<file path="config.mk">
export PLATFORM = ihp-sg13g2
export DESIGN_NAME = dds_sweep_ctrl
export DESIGN_NICKNAME = d
export VERILOG_FILES = /design/src/rtl/dds_pkg.sv /design/src/rtl/dds_sweep_step.sv /design/src/rtl/dds_sweep_ctrl.sv
export SDC_FILE = /design/constraint.sdc
export NUM_CORES = 1
export LEC_CHECK = 0
export BUFFER_PORTS_ARGS = -buffer_cell sg13g2_buf_2
export CAP_MARGIN = 20
export CORE_MARGIN = 25
export CORE_UTILIZATION = 55
export CTS_CLUSTER_SIZE = 8
export DETAILED_ROUTE_END_ITERATION = 6
export PLACE_DENSITY = 0.79
export SYNTH_ARGS = -nofsm -noshare
export SYNTH_HDL_FRONTEND = slang
export SYNTH_SLANG_ARGS = --single-unit
</file>
<file path="constraint.sdc">
create_clock -name clk -period 2.68 [get_ports clk]
set_input_delay 0.268 -clock clk [delete_from_list [all_inputs] [get_ports clk]]
set_output_delay 0.268 -clock clk [all_outputs]
set_load 0.01 [all_outputs]
</file>
<file path="src/rtl/dds_pkg.sv">
// Shared definitions for the DDS block: mode encodings, sweep FSM states and
// default word widths used by both the sweep controller and the DDS core.
package dds_pkg;

   localparam int DDS_FW_W    = 32;
   localparam int DDS_DWELL_W = 16;

   localparam logic [1:0] DDS_MODE_SINGLE     = 2'd0;
   localparam logic [1:0] DDS_MODE_SAW        = 2'd1;
   localparam logic [1:0] DDS_MODE_TRI        = 2'd2;
   localparam logic [1:0] DDS_MODE_SINGLE_ALT = 2'd3;

   typedef enum logic [1:0] {
      ST_IDLE  = 2'd0,
      ST_DWELL = 2'd1,
      ST_STEP  = 2'd2,
      ST_FIN   = 2'd3
   } dds_state_e;

endpackage

</file>
<file path="src/rtl/dds_sweep_step.sv">
// Combinational saturating step: moves the current word one step toward the
// leg endpoint, clamping so the result never passes the endpoint or wraps.
module dds_sweep_step
   import dds_pkg::*;
#(
   parameter int FW_W = DDS_FW_W
) (
   input  logic [FW_W-1:0] cur_fw,
   input  logic [FW_W-1:0] step_fw,
   input  logic [FW_W-1:0] end_fw,
   input  logic            dir_down,
   output logic [FW_W-1:0] next_fw,
   output logic            at_end
);

   logic [FW_W:0] w_sum;
   logic [FW_W:0] w_dif;
   logic [FW_W:0] w_end_x;
   logic          w_over;

   assign w_sum   = {1'b0, cur_fw} + {1'b0, step_fw};
   assign w_dif   = {1'b0, cur_fw} - {1'b0, step_fw};
   assign w_end_x = {1'b0, end_fw};

   // The extra top bit carries out of the add and borrows out of the subtract,
   // so a step past 0 or past all-ones is still seen as an overshoot.
   always_comb begin
      w_over = 1'b0;
      if (dir_down) begin
         w_over = w_dif[FW_W] || (w_dif < w_end_x);
      end else begin
         w_over = (w_sum > w_end_x);
      end
   end

   always_comb begin
      next_fw = end_fw;
      if (!w_over) begin
         next_fw = dir_down ? w_dif[FW_W-1:0] : w_sum[FW_W-1:0];
      end
   end

   assign at_end = (cur_fw == end_fw);

endmodule

</file>
<file path="src/rtl/dds_sweep_ctrl.sv">
// Frequency-sweep scheduler for the DDS core: latches a sweep programme on
// start and walks freq_word from start to stop with a per-word dwell.
module dds_sweep_ctrl
   import dds_pkg::*;
#(
   parameter int FW_W    = DDS_FW_W,
   parameter int DWELL_W = DDS_DWELL_W
) (
   input  logic               clk,
   input  logic               rst,
   input  logic [FW_W-1:0]    cfg_start_fw,
   input  logic [FW_W-1:0]    cfg_stop_fw,
   input  logic [FW_W-1:0]    cfg_step_fw,
   input  logic [DWELL_W-1:0] cfg_dwell,
   input  logic [1:0]         cfg_mode,
   input  logic               start,
   input  logic               abort,
   output logic [FW_W-1:0]    freq_word,
   output logic               phase_clr,
   output logic               busy,
   output logic               done,
   output logic               dir_down
);

   dds_state_e         r_state;
   logic [FW_W-1:0]    r_fw;
   logic               r_pclr;
   logic               r_busy;
   logic               r_done;
   logic               r_dir;
   logic [DWELL_W-1:0] r_cnt;
   logic               r_leg_back;

   logic [FW_W-1:0]    r_start_fw;
   logic [FW_W-1:0]    r_stop_fw;
   logic [FW_W-1:0]    r_step_fw;
   logic [DWELL_W-1:0] r_dwell;
   logic [1:0]         r_mode;
   logic               r_degen;

   dds_state_e         w_state_nxt;
   logic [FW_W-1:0]    w_fw_nxt;
   logic               w_pclr_nxt;
   logic               w_busy_nxt;
   logic               w_done_nxt;
   logic               w_dir_nxt;
   logic [DWELL_W-1:0] w_cnt_nxt;
   logic               w_leg_nxt;
   logic               w_load;

   logic [FW_W-1:0]    w_end_fw;
   logic [FW_W-1:0]    w_step_fw;
   logic               w_at_end;

   // A leg runs toward stop, or back toward start on the return leg of a triangle.
   assign w_end_fw = r_leg_back ? r_start_fw : r_stop_fw;

   dds_sweep_step #(
      .FW_W(FW_W)
   ) u_step (
      .cur_fw  (r_fw),
      .step_fw (r_step_fw),
      .end_fw  (w_end_fw),
      .dir_down(r_dir),
      .next_fw (w_step_fw),
      .at_end  (w_at_end)
   );

   always_ff @(posedge clk) begin
      if (rst) begin
         r_start_fw <= '0;
         r_stop_fw  <= '0;
         r_step_fw  <= '0;
         r_dwell    <= '0;
         r_mode     <= DDS_MODE_SINGLE;
         r_degen    <= 1'b0;
      end else if (w_load) begin
         r_start_fw <= cfg_start_fw;
         r_stop_fw  <= cfg_stop_fw;
         r_step_fw  <= cfg_step_fw;
         r_dwell    <= cfg_dwell;
         r_mode     <= cfg_mode;
         r_degen    <= (cfg_step_fw == '0) || (cfg_start_fw == cfg_stop_fw);
      end
   end

   always_ff @(posedge clk) begin
      if (rst) begin
         r_state    <= ST_IDLE;
         r_fw       <= '0;
         r_pclr     <= 1'b0;
         r_busy     <= 1'b0;
         r_done     <= 1'b0;
         r_dir      <= 1'b0;
         r_cnt      <= '0;
         r_leg_back <= 1'b0;
      end else begin
         r_state    <= w_state_nxt;
         r_fw       <= w_fw_nxt;
         r_pclr     <= w_pclr_nxt;
         r_busy     <= w_busy_nxt;
         r_done     <= w_done_nxt;
         r_dir      <= w_dir_nxt;
         r_cnt      <= w_cnt_nxt;
         r_leg_back <= w_leg_nxt;
      end
   end

   always_comb begin
      w_state_nxt = r_state;
      w_fw_nxt    = r_fw;
      w_pclr_nxt  = 1'b0;
      w_busy_nxt  = r_busy;
      w_done_nxt  = 1'b0;
      w_dir_nxt   = r_dir;
      w_cnt_nxt   = r_cnt;
      w_leg_nxt   = r_leg_back;
      w_load      = 1'b0;

      if (abort && (r_state != ST_IDLE)) begin
         w_state_nxt = ST_IDLE;
         w_fw_nxt    = '0;
         w_busy_nxt  = 1'b0;
      end else begin
         case (r_state)
            ST_IDLE: begin
               w_fw_nxt   = '0;
               w_busy_nxt = 1'b0;
               if (start && !abort) begin
                  w_load      = 1'b1;
                  w_state_nxt = ST_DWELL;
                  w_fw_nxt    = cfg_start_fw;
                  w_pclr_nxt  = 1'b1;
                  w_busy_nxt  = 1'b1;
                  w_cnt_nxt   = cfg_dwell;
                  w_dir_nxt   = (cfg_stop_fw < cfg_start_fw);
                  w_leg_nxt   = 1'b0;
               end
            end

            ST_DWELL: begin
               if (r_cnt != '0) begin
                  w_cnt_nxt = r_cnt - 1'b1;
               end else if (!(r_degen || w_at_end)) begin
                  w_state_nxt = ST_STEP;
               end else begin
                  // Endpoint reached (or a single-word sweep): the mode decides.
                  case (r_mode)
                     DDS_MODE_SAW: begin
                        w_cnt_nxt = r_dwell;
                        if (!r_degen) begin
                           w_fw_nxt   = r_start_fw;
                           w_pclr_nxt = 1'b1;
                        end
                     end
                     DDS_MODE_TRI: begin
                        if (r_degen) begin
                           w_cnt_nxt = r_dwell;
                        end else begin
                           w_dir_nxt   = ~r_dir;
                           w_leg_nxt   = ~r_leg_back;
                           w_state_nxt = ST_STEP;
                        end
                     end
                     DDS_MODE_SINGLE, DDS_MODE_SINGLE_ALT: begin
                        w_state_nxt = ST_FIN;
                        w_done_nxt  = 1'b1;
                     end
                  endcase
               end
            end

            ST_STEP: begin
               w_fw_nxt    = w_step_fw;
               w_cnt_nxt   = r_dwell;
               w_state_nxt = ST_DWELL;
            end

            ST_FIN: begin
               w_state_nxt = ST_IDLE;
               w_fw_nxt    = '0;
               w_busy_nxt  = 1'b0;
            end
         endcase
      end
   end

   assign freq_word = r_fw;
   assign phase_clr = r_pclr;
   assign busy      = r_busy;
   assign done      = r_done;
   assign dir_down  = r_dir;

endmodule

</file>
# Word-level counts from Yosys, hierarchy flattened
# Cells that the tools add are included.
[classes]
n_mux = 44
n_lt_le_gt_ge = 3
eq_ne = 19
n_shift = 0
n_mul = 0
n_div = 0
bitwise = 5
reduce_logical = 21
add_sub_neg = 3
[op_table]
columns = ["operator", "count"]
rows = [
  ["32-bit two-way mux", 8],
  ["32-bit one-hot mux with 4 select lines", 1],
  ["32-bit equality test", 2],
  ["16-bit two-way mux", 4],
  ["16-bit one-hot mux with 3 select lines", 1],
  ["32-bit by 32-bit adder with 33-bit output", 1],
  ["33-bit by 32-bit greater-than comparator with 1-bit output", 1],
  ["33-bit by 32-bit less-than comparator with 1-bit output", 1],
  ["32-bit by 32-bit subtractor with 33-bit output", 1],
  ["32-bit zero test", 1],
  ["32-bit less-than comparator", 1],
  ["16-bit one-hot mux with 2 select lines", 1],
  ["1-bit two-way mux", 19],
  ["4-bit != test (second input constant)", 4],
  ["16-bit nonzero test", 1],
  ["16-bit by 1-bit subtractor with 16-bit output (second input constant)", 1],
  ["2-bit != test (second input constant)", 6],
  ["2-bit equality test (second input constant)", 4],
  ["2-bit two-way mux", 4],
  ["1-bit one-hot mux with 2 select lines", 4],
  ["2-bit one-hot mux with 4 select lines", 1],
  ["4-bit AND reduction", 2],
  ["7-bit AND reduction", 1],
  ["6-bit AND reduction", 1],
  ["other kinds (12)", 24],
]
[totals]
output_inout_bits = 36
inputBits = 118
mem_count = 0
ff_bits = 170
mem_bits_ro = 0
latchBits = 0
ramBits = 0

# Longest topological paths before layout
# Gate-level depths: netlist (run 1).
[logic_depth]
word_depth = 6
ltp_mapped = 27
ltp_nobuf = 16

# Cells and area by module
# From an unflattened synthesis (run 1), not the netlist that was laid out.
[hier_totals]
cells_unflattened = 2598
area_unflattened_um2 = 32420.6
[modules_own_cells]
columns = ["mod", "seq_area_each_um2", "area_each_um2", "instances", "cells_each"]
rows = [
  ["dds_sweep_ctrl", 8328.1, 17071.8, 1, 1123],
  ["dds_sweep_step", 0.0, 15348.7, 1, 1475],
]

# Worst setup path after synthesis (run 1)
# No wires, ideal clock.
[synth_timing]
path_type = "flip-flop to flip-flop"
from = "register r_fw[1] (netlist: freq_word[1])"
to = "register r_fw[17] (netlist: freq_word[17])"
arrival_ns = 2.808
synth_period_minus_slack_ns = 2.926
slack_ns = -0.246
setup_ns = 0.118
n_path_buf = 8
path_stages_with_launch = 25
cell_sequence = "dfrbpq_1 -> buf_4 -> buf_8 -> nor2_2 -> o21ai_1 -> a221oi_1 -> buf_4 -> a21o_1 -> buf_4 -> nand3_1 -> buf_2 -> a221oi_1 -> buf_2 -> xor2_1 -> or3_1 -> nor4_2 -> and2_1 -> a221oi_1 -> o21ai_1 -> or4_1 -> nand4_1 -> buf_8 -> buf_8 -> or4_1 -> nand3_1"
[synth_via]
elab_chain_cells = 6
elab_cells_between_ends = 13
classes_between = "2 x add/sub; 2 x order compare; 2 x eq/ne; 4 x mux; 3 x reduce/logical"
[synth_rtl]
columns = ["element", "line_no", "source"]
rows = [
  ["start: declaration", "dds_sweep_ctrl.sv:26", "logic [FW_W-1:0] r_fw;"],
  ["start signal: assignment", "dds_sweep_ctrl.sv:99", "r_fw <= w_fw_nxt;"],
  ["32-bit by 32-bit subtractor with 33-bit output", "dds_sweep_step.sv:22", "assign w_dif = {1'b0, cur_fw} - {1'b0, step_fw};"],
  ["33-bit by 32-bit less-than comparator with 1-bit output", "dds_sweep_step.sv:30", "w_over = w_dif[FW_W] || (w_dif < w_end_x);"],
  ["1-bit logical OR", "dds_sweep_step.sv:30", ""],
  ["1-bit two-way mux", "dds_sweep_step.sv:29", "if (dir_down) begin"],
  ["32-bit two-way mux", "dds_sweep_step.sv:38", "if (!w_over) begin"],
  ["32-bit one-hot mux with 4 select lines", "dds_sweep_ctrl.sv:125", "case (r_state)"],
]
# Several ways; a longest one is shown, not always the timed one.
# A chain may end at the register's enable or synchronous reset.

# Worst setup path in the final report (run 1)
[layout_timing]
from = "register r_fw[10] (netlist: freq_word[10])"
to = "register r_fw[6] (netlist: freq_word[6])"
# Same word-level chain as after synthesis.

==> results of run 1 <==
[what timing repair did]
action / CTS / global route
setup endpoints to repair: 49 / 51
setup buffers: 27 / 21
endpoints found under the hold margin: 0 / 0
pin swaps: 47 / 53
resized for setup: 59 / 43
[kinds of logic after synthesis]
logic type,synth area share [%]
flip-flops,24.65
XOR/XNOR,7.217
AND/OR/NAND/NOR,33.81
AO/OA/AOI/OAI,21.73
multiplexers,1.611
buffers and inverters,10.95
other,0.02148
[routing by layer]
| metal | GRT usage [%] | up-vias | part of all wire, % |
|---|---|---|---|
| Metal5 | 0.007721 | - | 0.19 |
| Metal4 | 2.017 | 31 | 12 |
| Metal3 | 22.09 | 1764 | 43 |
| Metal2 | 34.55 | 10850 | 45 |
| Metal1 | - | 11370 | - |
[power groups by stage]
stage               registers [uW]  logic (uW)  clock network, uW
floorplan                     3720        2290                  0
global placement              3770        3150                  0
detailed placement            3770        3290                  0
CTS                           3750        3410               2710
global route                  3760        3970               2840
finish                        3750        3700               2720
[registers in the layout, indices dropped and copies added, names as in the netlist, 2 cells and up]
signal and flops:
freq_word 32, r_start_fw 32, r_step_fw 32, r_stop_fw 32
r_cnt 16, r_dwell 16, r_mode 2, r_state 2
[cells in the mapped netlist (58+ instances only)]
| cell | n | area, sq um |
|---|---|---|
| nand2_1 | 406 | 2947 |
| a21oi_1 | 289 | 2622 |
| o21ai_1 | 242 | 2195 |
| buf_1 | 231 | 1677 |
| nor2_1 | 200 | 1452 |
| dfrbpq_1 | 170 | 8328 |
| nand2b_1 | 135 | 1225 |
| xnor2_1 | 123 | 1785 |
| nand3_1 | 107 | 970.7 |
| nor2b_1 | 98 | 889.1 |
| inv_1 | 78 | 424.6 |
| a221oi_1 | 70 | 1016 |
| a22oi_1 | 66 | 716.0 |
| nor3_1 | 66 | 598.8 |
| buf_2 | 61 | 553.4 |
| or2_1 | 59 | 535.2 |
| a21o_1 | 58 | 736.6 |
[final timing paths]
kind / slack [ns] / from / cells after the start / to
max: -0.66 / freq_word[10] / 21 / freq_word[6]
min: 0.06 / cfg_step_fw[9] / 3 / r_step_fw[9]
max reg2reg: -0.66 / freq_word[10] / 21 / freq_word[6]
min reg2reg: 0.30 / r_stop_fw[22] / 2 / r_stop_fw[22]
[metrics by stage]
step / cell area, sq um / std cells
after global routing: 41950 / 3701
after floorplan: 35070 / 2996
after CTS: 41540 / 3682
final: 41950 / 3701
after global placement: 39520 / 3596
after detailed placement: 39520 / 3596
[worst register-to-register path, delay by kind of cell, from the launching register on]
kind | cells | stage delay, ns
AOI/OAI and AO/OA | 9 | 1.16
xor gates and xnor gates | 2 | 0.29
buffers and inverters | 5 | 0.58
DFF | 1 | 0.23
and+or+nand+nor | 5 | 0.91
[layout make-up]
class	count	share of cell area [%]
clock inverters	10	0.1298
clock buffers	50	3.603
multi-input cells	2229	52.51
repair buffers	992	19.84
inverters	80	1.047
flip-flops and latches	170	19.93
tie cells	170	2.941
==> impl_metrics.yaml, run 1 <==
floorplan:
  die_y_um: 297.9
  num_rows: 65
  tap_cells: 0
  initial_core_util_pct: 55.64
  die_w_um: 297.9
  core_area_sq_mm: 0.06074
  ioPinCount: 154
  die_area_sq_mm: 0.08873
finish:
  final_core_util_pct: 69.06
  multiInputGateArea_sq_mm: 0.02203
  final_cell_mix: "buf_1, nand2_1, a21oi_1, buf_2, o21ai_1"
  regArea_sq_mm: 0.008359
  nets: 3810
  drive_gt1_share_pct: 11.40
  area_growth_pct: 24.14
  fillers: 3007
  diodes: 0
  layout_commonest_cell: "buf_1"
detailed_routing:
  vias: 24020
  dr_wl_metal4_um: 11590
  wl_per_cell_um: 27.04
  viasPerCell: 6.489
  drc: 0
  drtIter0Drc: 2356
  first_pass_iters: 5
  wl_metal3_um: 43050
  wl_metal2_um: 45240
  ant_nets: 0
  drt-total-wl_um: 100100
synth:
  yosys_warnings: 1
  synth_seq_area_share_pct: 24.65
  syn_area_per_cell_sq_um: 11.95
  syn_area_sq_mm: 0.03379
  syn_inst: 2827
  synth-seq-cells: 170
  synthFlopType: "dfrbpq_1"
  ys_types: 38
timing:
  setup_viol: 32
  grt_setup_unrepaired: "yes"
  tightest_slew_ns: 0.4320
  worst_slack_ns: -0.6552
  slew_headroom_pct: 82.77
  period_needed_ns: 3.335
  hold_viol: 0
  fmax_mhz: 299.8
  fin_crit_sh_pct: 124.4
  holdWs_ns: 0.06322
  slew_violations: 0
  clock_skew_ns: 0.01091
  fin_tns_setup_ns: -18.98
  drv_fanout: 1
setup_path:
  slowest_delay_ns: 0.24
  path_cells: "buf_1, xnor2_1, nor4_2, nand4_1, a21o_2, buf_8, a21oi_2, o21ai_1, xnor2_1, a221oi_1, a221oi_1, or4_1, a221oi_1, buf_2, o21ai_1, or4_1, nand4_1, buf_4, buf_8, o21ai_1, a21oi_2"
  slowest_stage: "or4_1"
  cp.arrival_ns: 3.57
  critPathKind: "flip-flop to flip-flop"
  start_kind: "flip-flop"
  crit_family: "compound AO/OA/AOI/OAI gates"
  path_buf_inv: 5
  critPathMaxFanout: 6
  cp.required_ns: 2.92
  end_kind: "flip-flop"
cts:
  cts-root-buf: "buf_8"
  tritoncts: "done"
  ctsHoldBuffers: 0
  cts.sinks: 170
  cts_buffer_depth: 3
  clk_latency_ns: 0.38
  cts_buffers: 49
  clk_pin_slew_ns: 0.03
  h-tree-depth: 5
power:
  p_int_uw: 7021
  total_power_uw: 10170
  switchingPower_uw: 3149
  netSwitchingFraction_pct: 30.96
  p_leak_uw: 1.429
  p_seq_share_pct: 36.9
  power_frac_clock_pct: 26.7
  combPwrFrac_pct: 36.3
  ir_drop_mv: 7.326
  p_per_area_mw_per_mm2: 242.5
place:
  hpwlAfterDp_um: 81480
  place.gp.congestion: 0.5611
  post-place-ws_ns: -0.7335
  numPortBuffers: 153
global_routing:
  grt_first_pass_wirelength_um: 151300
  gr-total-overflow: 0
  antenna_found_initial: 0
  grt_pass1_vias: 22350
  grt_max_degree: 17
  track_usage_pct: 14.30
min_path:
  worstHoldPathType: "input port to flip-flop"
status:
  outcome: "finished, violations left"
  violations: "fanout limit, setup timing"
flow_run:
  cap_violations: 0
No activity file was read; power rests on OpenSTA's default activity.
==> inputs of run 2 (changes only) <==
--- a/config.mk
+++ b/config.mk
@@ -12,6 +12,7 @@
 export CTS_CLUSTER_SIZE = 8
 export DETAILED_ROUTE_END_ITERATION = 6
 export PLACE_DENSITY = 0.79
+export RECOVER_POWER = 100
 export SYNTH_ARGS = -nofsm -noshare
 export SYNTH_HDL_FRONTEND = slang
 export SYNTH_SLANG_ARGS = --single-unit
==> run 2 against run 1 <==
  * The run still ends with fanout limit, setup timing unresolved
  * Setup slack worse by 0.020 ns
  * Critical path depth unchanged
  * Final area is essentially flat
  * Hold slack hardly changed
  * Die area is the same
  * Sequential share of layout area about the same
  * Clock-buffer cell count unchanged
  * Clock skew barely moved
  * Largest power group unchanged
  * Clock power about the same
  * Flip-flop and latch count did not move
  * Highest routed layer unchanged
  * Global-route usage is the same
  * Fmax is 0.60% lower
==> impl_metrics.yaml, run 2 (same netlist as run 1, synthesis figures left out) <==
detailed_routing:
  drtIter0Drc: 2367
  drc: 0
  viasPerCell: 6.490
  ant_nets: 0
  first_pass_iters: 5
  wl_per_cell_um: 27.06
  vias: 24020
  drt-total-wl_um: 100100
global_routing:
  gr-total-overflow: 0
  grt_first_pass_wirelength_um: 151300
  antenna_found_initial: 0
  track_usage_pct: 14.30
  grt_pass1_vias: 22350
  grt_max_degree: 17
power:
  total_power_uw: 10160
  p_leak_uw: 1.428
  ir_drop_mv: 7.325
  p_per_area_mw_per_mm2: 242.4
floorplan:
  initial_core_util_pct: 55.64
  core_area_sq_mm: 0.06074
  die_y_um: 297.9
  tap_cells: 0
  die_w_um: 297.9
  num_rows: 65
  die_area_sq_mm: 0.08873
  ioPinCount: 154
setup_path:
  slowest_stage: "or4_1"
  start_kind: "flip-flop"
  end_kind: "flip-flop"
  cp.arrival_ns: 3.60
  slowest_delay_ns: 0.24
  critPathMaxFanout: 6
  critPathKind: "flip-flop to flip-flop"
  cp.required_ns: 2.92
  path_cells: "buf_1, xnor2_1, nor4_2, nand4_1, a21o_2, buf_8, a21oi_2, o21ai_1, xnor2_1, a221oi_1, a221oi_1, or4_1, a221oi_1, buf_2, o21ai_1, or4_1, nand4_1, buf_4, buf_8, o21ai_1, a21oi_2"
timing:
  fin_crit_sh_pct: 125.2
  grt_setup_unrepaired: "yes"
  drv_fanout: 1
  clock_skew_ns: 0.01087
  setup_viol: 32
  fmax_mhz: 298.0
  tightest_slew_ns: 0.4635
  worst_slack_ns: -0.6753
  slew_headroom_pct: 81.52
  slew_violations: 0
  hold_viol: 0
  period_needed_ns: 3.355
  holdWs_ns: 0.06296
finish:
  area_growth_pct: 24.09
  layout_commonest_cell: "buf_1"
  nets: 3810
  stdcell_area_sq_mm: 0.04193
  fillers: 3014
  diodes: 0
  drive_gt1_share_pct: 11.16
  final_cell_mix: "buf_1, nand2_1, a21oi_1, o21ai_1, buf_2"
  final_core_util_pct: 69.04
flow_run:
  cap_violations: 0
place:
  hpwlAfterDp_um: 81480
  place.gp.congestion: 0.5611
  placed_area_sq_mm: 0.03952
  numPortBuffers: 153
  post-place-ws_ns: -0.7335
cts:
  h-tree-depth: 5
  clk_latency_ns: 0.38
  cts_buffer_depth: 3
  clk_pin_slew_ns: 0.03
  cts-root-buf: "buf_8"
  tritoncts: "done"
  cts_buffers: 49
  cts.sinks: 170
status:
  violations: "fanout limit, setup timing"
  outcome: "finished, violations left"
min_path:
  worstHoldPathType: "input port to flip-flop"
run 2: routing by layer:
metal	track usage, %	wire length (um)	vias up
Metal1	-	-	11370
Metal4	2.017	11930	37
Metal2	34.55	44890	10840
Metal3	22.09	43010	1778
Metal5	0.007721	310	-
run 2: path summary, 6_finish.rpt:
kind              cells past startpoint       endpoint  slack [ns]            from
hold / removal                        3   r_step_fw[9]        0.06  cfg_step_fw[9]
setup / recovery                     21   freq_word[6]       -0.68   freq_word[10]
setup reg to reg                     21   freq_word[6]       -0.68   freq_word[10]
hold reg to reg                       2  r_stop_fw[26]        0.30   r_stop_fw[26]
run 2: critical path: cells and delay by family, from the launching register on:
family	cells	cell delay [ns]
DFF	1	0.23
and+or+nand+nor	5	0.91
xor gates and xnor gates	2	0.30
AOI/OAI and AO/OA	9	1.18
buffers and inverters	5	0.58
run 2: per-stage QoR:
stage / setup TNS [ns] / instances
6_report: -19.10 / 3701
5_1_grt: -23.81 / 3701
4_1_cts: -13.13 / 3682
3_5_place_dp: -19.25 / 3596
3_3_place_gp: -13.82 / 3596
2_1_floorplan: -5.474 / 2996
run 2: layout make-up:
type,count,area (sq um),share of cell area (%)
multi-input cells,2229,22030,52.53
flip-flops and latches,170,8357,19.93
tie cells,170,1234,2.942
inverters,80,439.1,1.047
clock inverters,10,54.43,0.1298
clock buffers,50,1511,3.605
repair buffers,992,8308,19.81
run 2: where the power goes:
part	switching, uW	total, uW	internal (uW)
registers	112	3750	3640
logic	2100	3690	1590
clock network	931	2720	1790
run 2: what timing repair did:
| item | 4_1_cts | 5_1_grt |
|---|---|---|
| hold buffers | 0 | 0 |
| setup buffers | 27 | 21 |
| setup endpoints to repair | 49 | 51 |
| pin swaps | 47 | 53 |
| gates resized for setup | 59 | 43 |
==> inputs of run 3 (changes only) <==
--- a/config.mk
+++ b/config.mk
@@ -13,6 +13,7 @@
 export DETAILED_ROUTE_END_ITERATION = 6
 export PLACE_DENSITY = 0.79
 export RECOVER_POWER = 100
+export SETUP_SLACK_MARGIN = 0.02
 export SYNTH_ARGS = -nofsm -noshare
 export SYNTH_HDL_FRONTEND = slang
 export SYNTH_SLANG_ARGS = --single-unit
==> run 3 against run 2 <==
  * The flow still finishes with violations (fanout limit, setup timing)
  * Non-clock buffer count shrank 10
  * Final area shrank 0.36%
  * Fmax shrank 1.5%
  * Global-route usage grew 0.064 points
  * Critical path depth grew 2
  * Highest routed layer unchanged
  * Sequential share of layout area grew 0.051 points
  * Clock skew is essentially flat
  * Critical endpoint unchanged
==> impl_metrics.yaml, run 3 (same netlist as run 1, synthesis figures left out) <==
detailed_routing:
  first_pass_iters: 5
  ant_nets: 0
  wl_per_cell_um: 27.04
  drt-total-wl_um: 99800
  drc: 0
  vias: 23950
  drtIter0Drc: 2306
  viasPerCell: 6.489
floorplan:
  tap_cells: 0
  die_y_um: 297.9
  initial_core_util_pct: 55.64
  num_rows: 65
  die_w_um: 297.9
  die_area_sq_mm: 0.08873
  ioPinCount: 154
  core_area_sq_mm: 0.06074
setup_path:
  end_kind: "flip-flop"
  path_buf_inv: 7
  critPathMaxFanout: 5
  cp.arrival_ns: 3.64
  cp.required_ns: 2.92
  slowest_delay_ns: 0.24
  r2r_cells: 23
  r2r_start: "freq_word[0]"
  critPathKind: "flip-flop to flip-flop"
  path_cells: "a22oi_1, o21ai_1, a221oi_1, buf_2, a21o_2, a221oi_1, buf_2, buf_8, o21ai_1, a21o_1, nand4_1, nor4_2, buf_2, nand4_1, buf_2, nand3_1, o21ai_1, or4_1, nand4_1, buf_4, buf_8, o21ai_1, a21oi_2"
  reg2reg_to: "freq_word[6]"
  crit_family: "compound AO/OA/AOI/OAI gates"
  reg2reg_slack_ns: -0.73
  slowest_stage: "a221oi_1"
  start_kind: "flip-flop"
finish:
  multiInputGateArea_sq_mm: 0.02198
  regArea_sq_mm: 0.008348
  drive_gt1_share_pct: 10.19
  fillers: 3042
  layout_commonest_cell: "buf_1"
  nets: 3800
  diodes: 0
  area_growth_pct: 23.64
  final_core_util_pct: 68.79
  final_cell_mix: "buf_1, nand2_1, a21oi_1, o21ai_1, buf_2"
timing:
  grt_setup_unrepaired: "yes"
  slew_headroom_pct: 82.87
  period_needed_ns: 3.406
  drv_fanout: 1
  setup_viol: 32
  fmax_mhz: 293.6
  clock_skew_ns: 0.01132
  fin_crit_sh_pct: 127.1
  slew_violations: 0
  tightest_slew_ns: 0.4296
  worst_slack_ns: -0.7260
  hold_viol: 0
min_path:
  hold_path_end: "r_step_fw[14]"
  whs_path_depth: 3
  hp-start: "cfg_step_fw[14]"
  worstHoldPathType: "input port to flip-flop"
global_routing:
  grt_max_degree: 17
  gr-total-overflow: 0
  grt_first_pass_wirelength_um: 151700
  antenna_found_initial: 0
  track_usage_pct: 14.36
  grt_pass1_vias: 22390
power:
  p_per_area_mw_per_mm2: 242.6
  ir_drop_mv: 7.332
  p_leak_uw: 1.430
  total_power_uw: 10140
flow_run:
  cap_violations: 0
status:
  violations: "fanout limit, setup timing"
  outcome: "finished, violations left"
cts:
  clk_latency_ns: 0.38
  cts_buffer_depth: 3
  cts-root-buf: "buf_8"
  h-tree-depth: 5
  clk_pin_slew_ns: 0.04
  tritoncts: "done"
  cts.sinks: 170
  cts_buffers: 49
place:
  place.gp.congestion: 0.5611
  numPortBuffers: 153
  hpwlAfterDp_um: 81480
run 3: worst register-to-register path, delay by kind of cell, from the launching register on:
| kind | cells | stage delay, ns |
|---|---|---|
| and+or+nand+nor | 6 | 0.83 |
| AOI/OAI and AO/OA | 10 | 1.36 |
| buffers and inverters | 7 | 0.89 |
| DFF | 1 | 0.18 |
run 3: where the power goes:
part	total, uW	internal, uW	switching, uW
Combinational	3660	1570	2090
Clock	2720	1790	930
Sequential	3750	3640	113
run 3: worst max path at each step:
stage / start / end / slack [ns] / cells past startpoint
3_5_place_dp: freq_word[1] / freq_word[6] / -0.73 / 20
4_1_cts: freq_word[1] / freq_word[19] / -0.46 / 22
6_report: freq_word[0] / freq_word[6] / -0.73 / 23
3_3_place_gp: freq_word[1] / freq_word[6] / -0.56 / 20
5_1_grt: freq_word[0] / freq_word[2] / -0.85 / 23
2_1_floorplan: freq_word[13] / freq_word[12] / -0.19 / 25
run 3: per-layer routing:
metal,track usage (%),wire [um]
Metal5,0.007721,184
Metal4,2.132,11820
Metal3,22.11,43030
Metal2,34.70,44760
run 3: what timing repair did:
item | CTS | global route
setup buffers | 30 | 6
pin swaps | 48 | 23
resized for setup | 66 | 25
setup endpoints to repair | 49 | 51
endpoints found under the hold margin | 0 | 0
hold buffers | 0 | 0
run 3: metrics by stage:
stage / setup TNS, ns / hold slack [ns] / setup WS (ns) / instances / area [sq um]
2_1_floorplan: -5.474 / 0.2755 / -0.1887 / 2996 / 35070
3_3_place_gp: -13.82 / 0.2843 / -0.5622 / 3596 / 39520
3_5_place_dp: -19.25 / 0.2903 / -0.7335 / 3596 / 39520
4_1_cts: -13.30 / 0.02307 / -0.4625 / 3685 / 41640
5_1_grt: -27.92 / 0.02165 / -0.8505 / 3691 / 41780
6_report: -21.46 / 0.06368 / -0.7260 / 3691 / 41780
run 3: area by class of cell:
cell class              count  share of cell area (%)
multi-input cells        2229                   52.60
flip-flops and latches    170                   19.98
repair buffers            982                   19.66
clock buffers              50                   3.618
tie cells                 170                   2.953
inverters                  80                   1.051
clock inverters            10                  0.1303
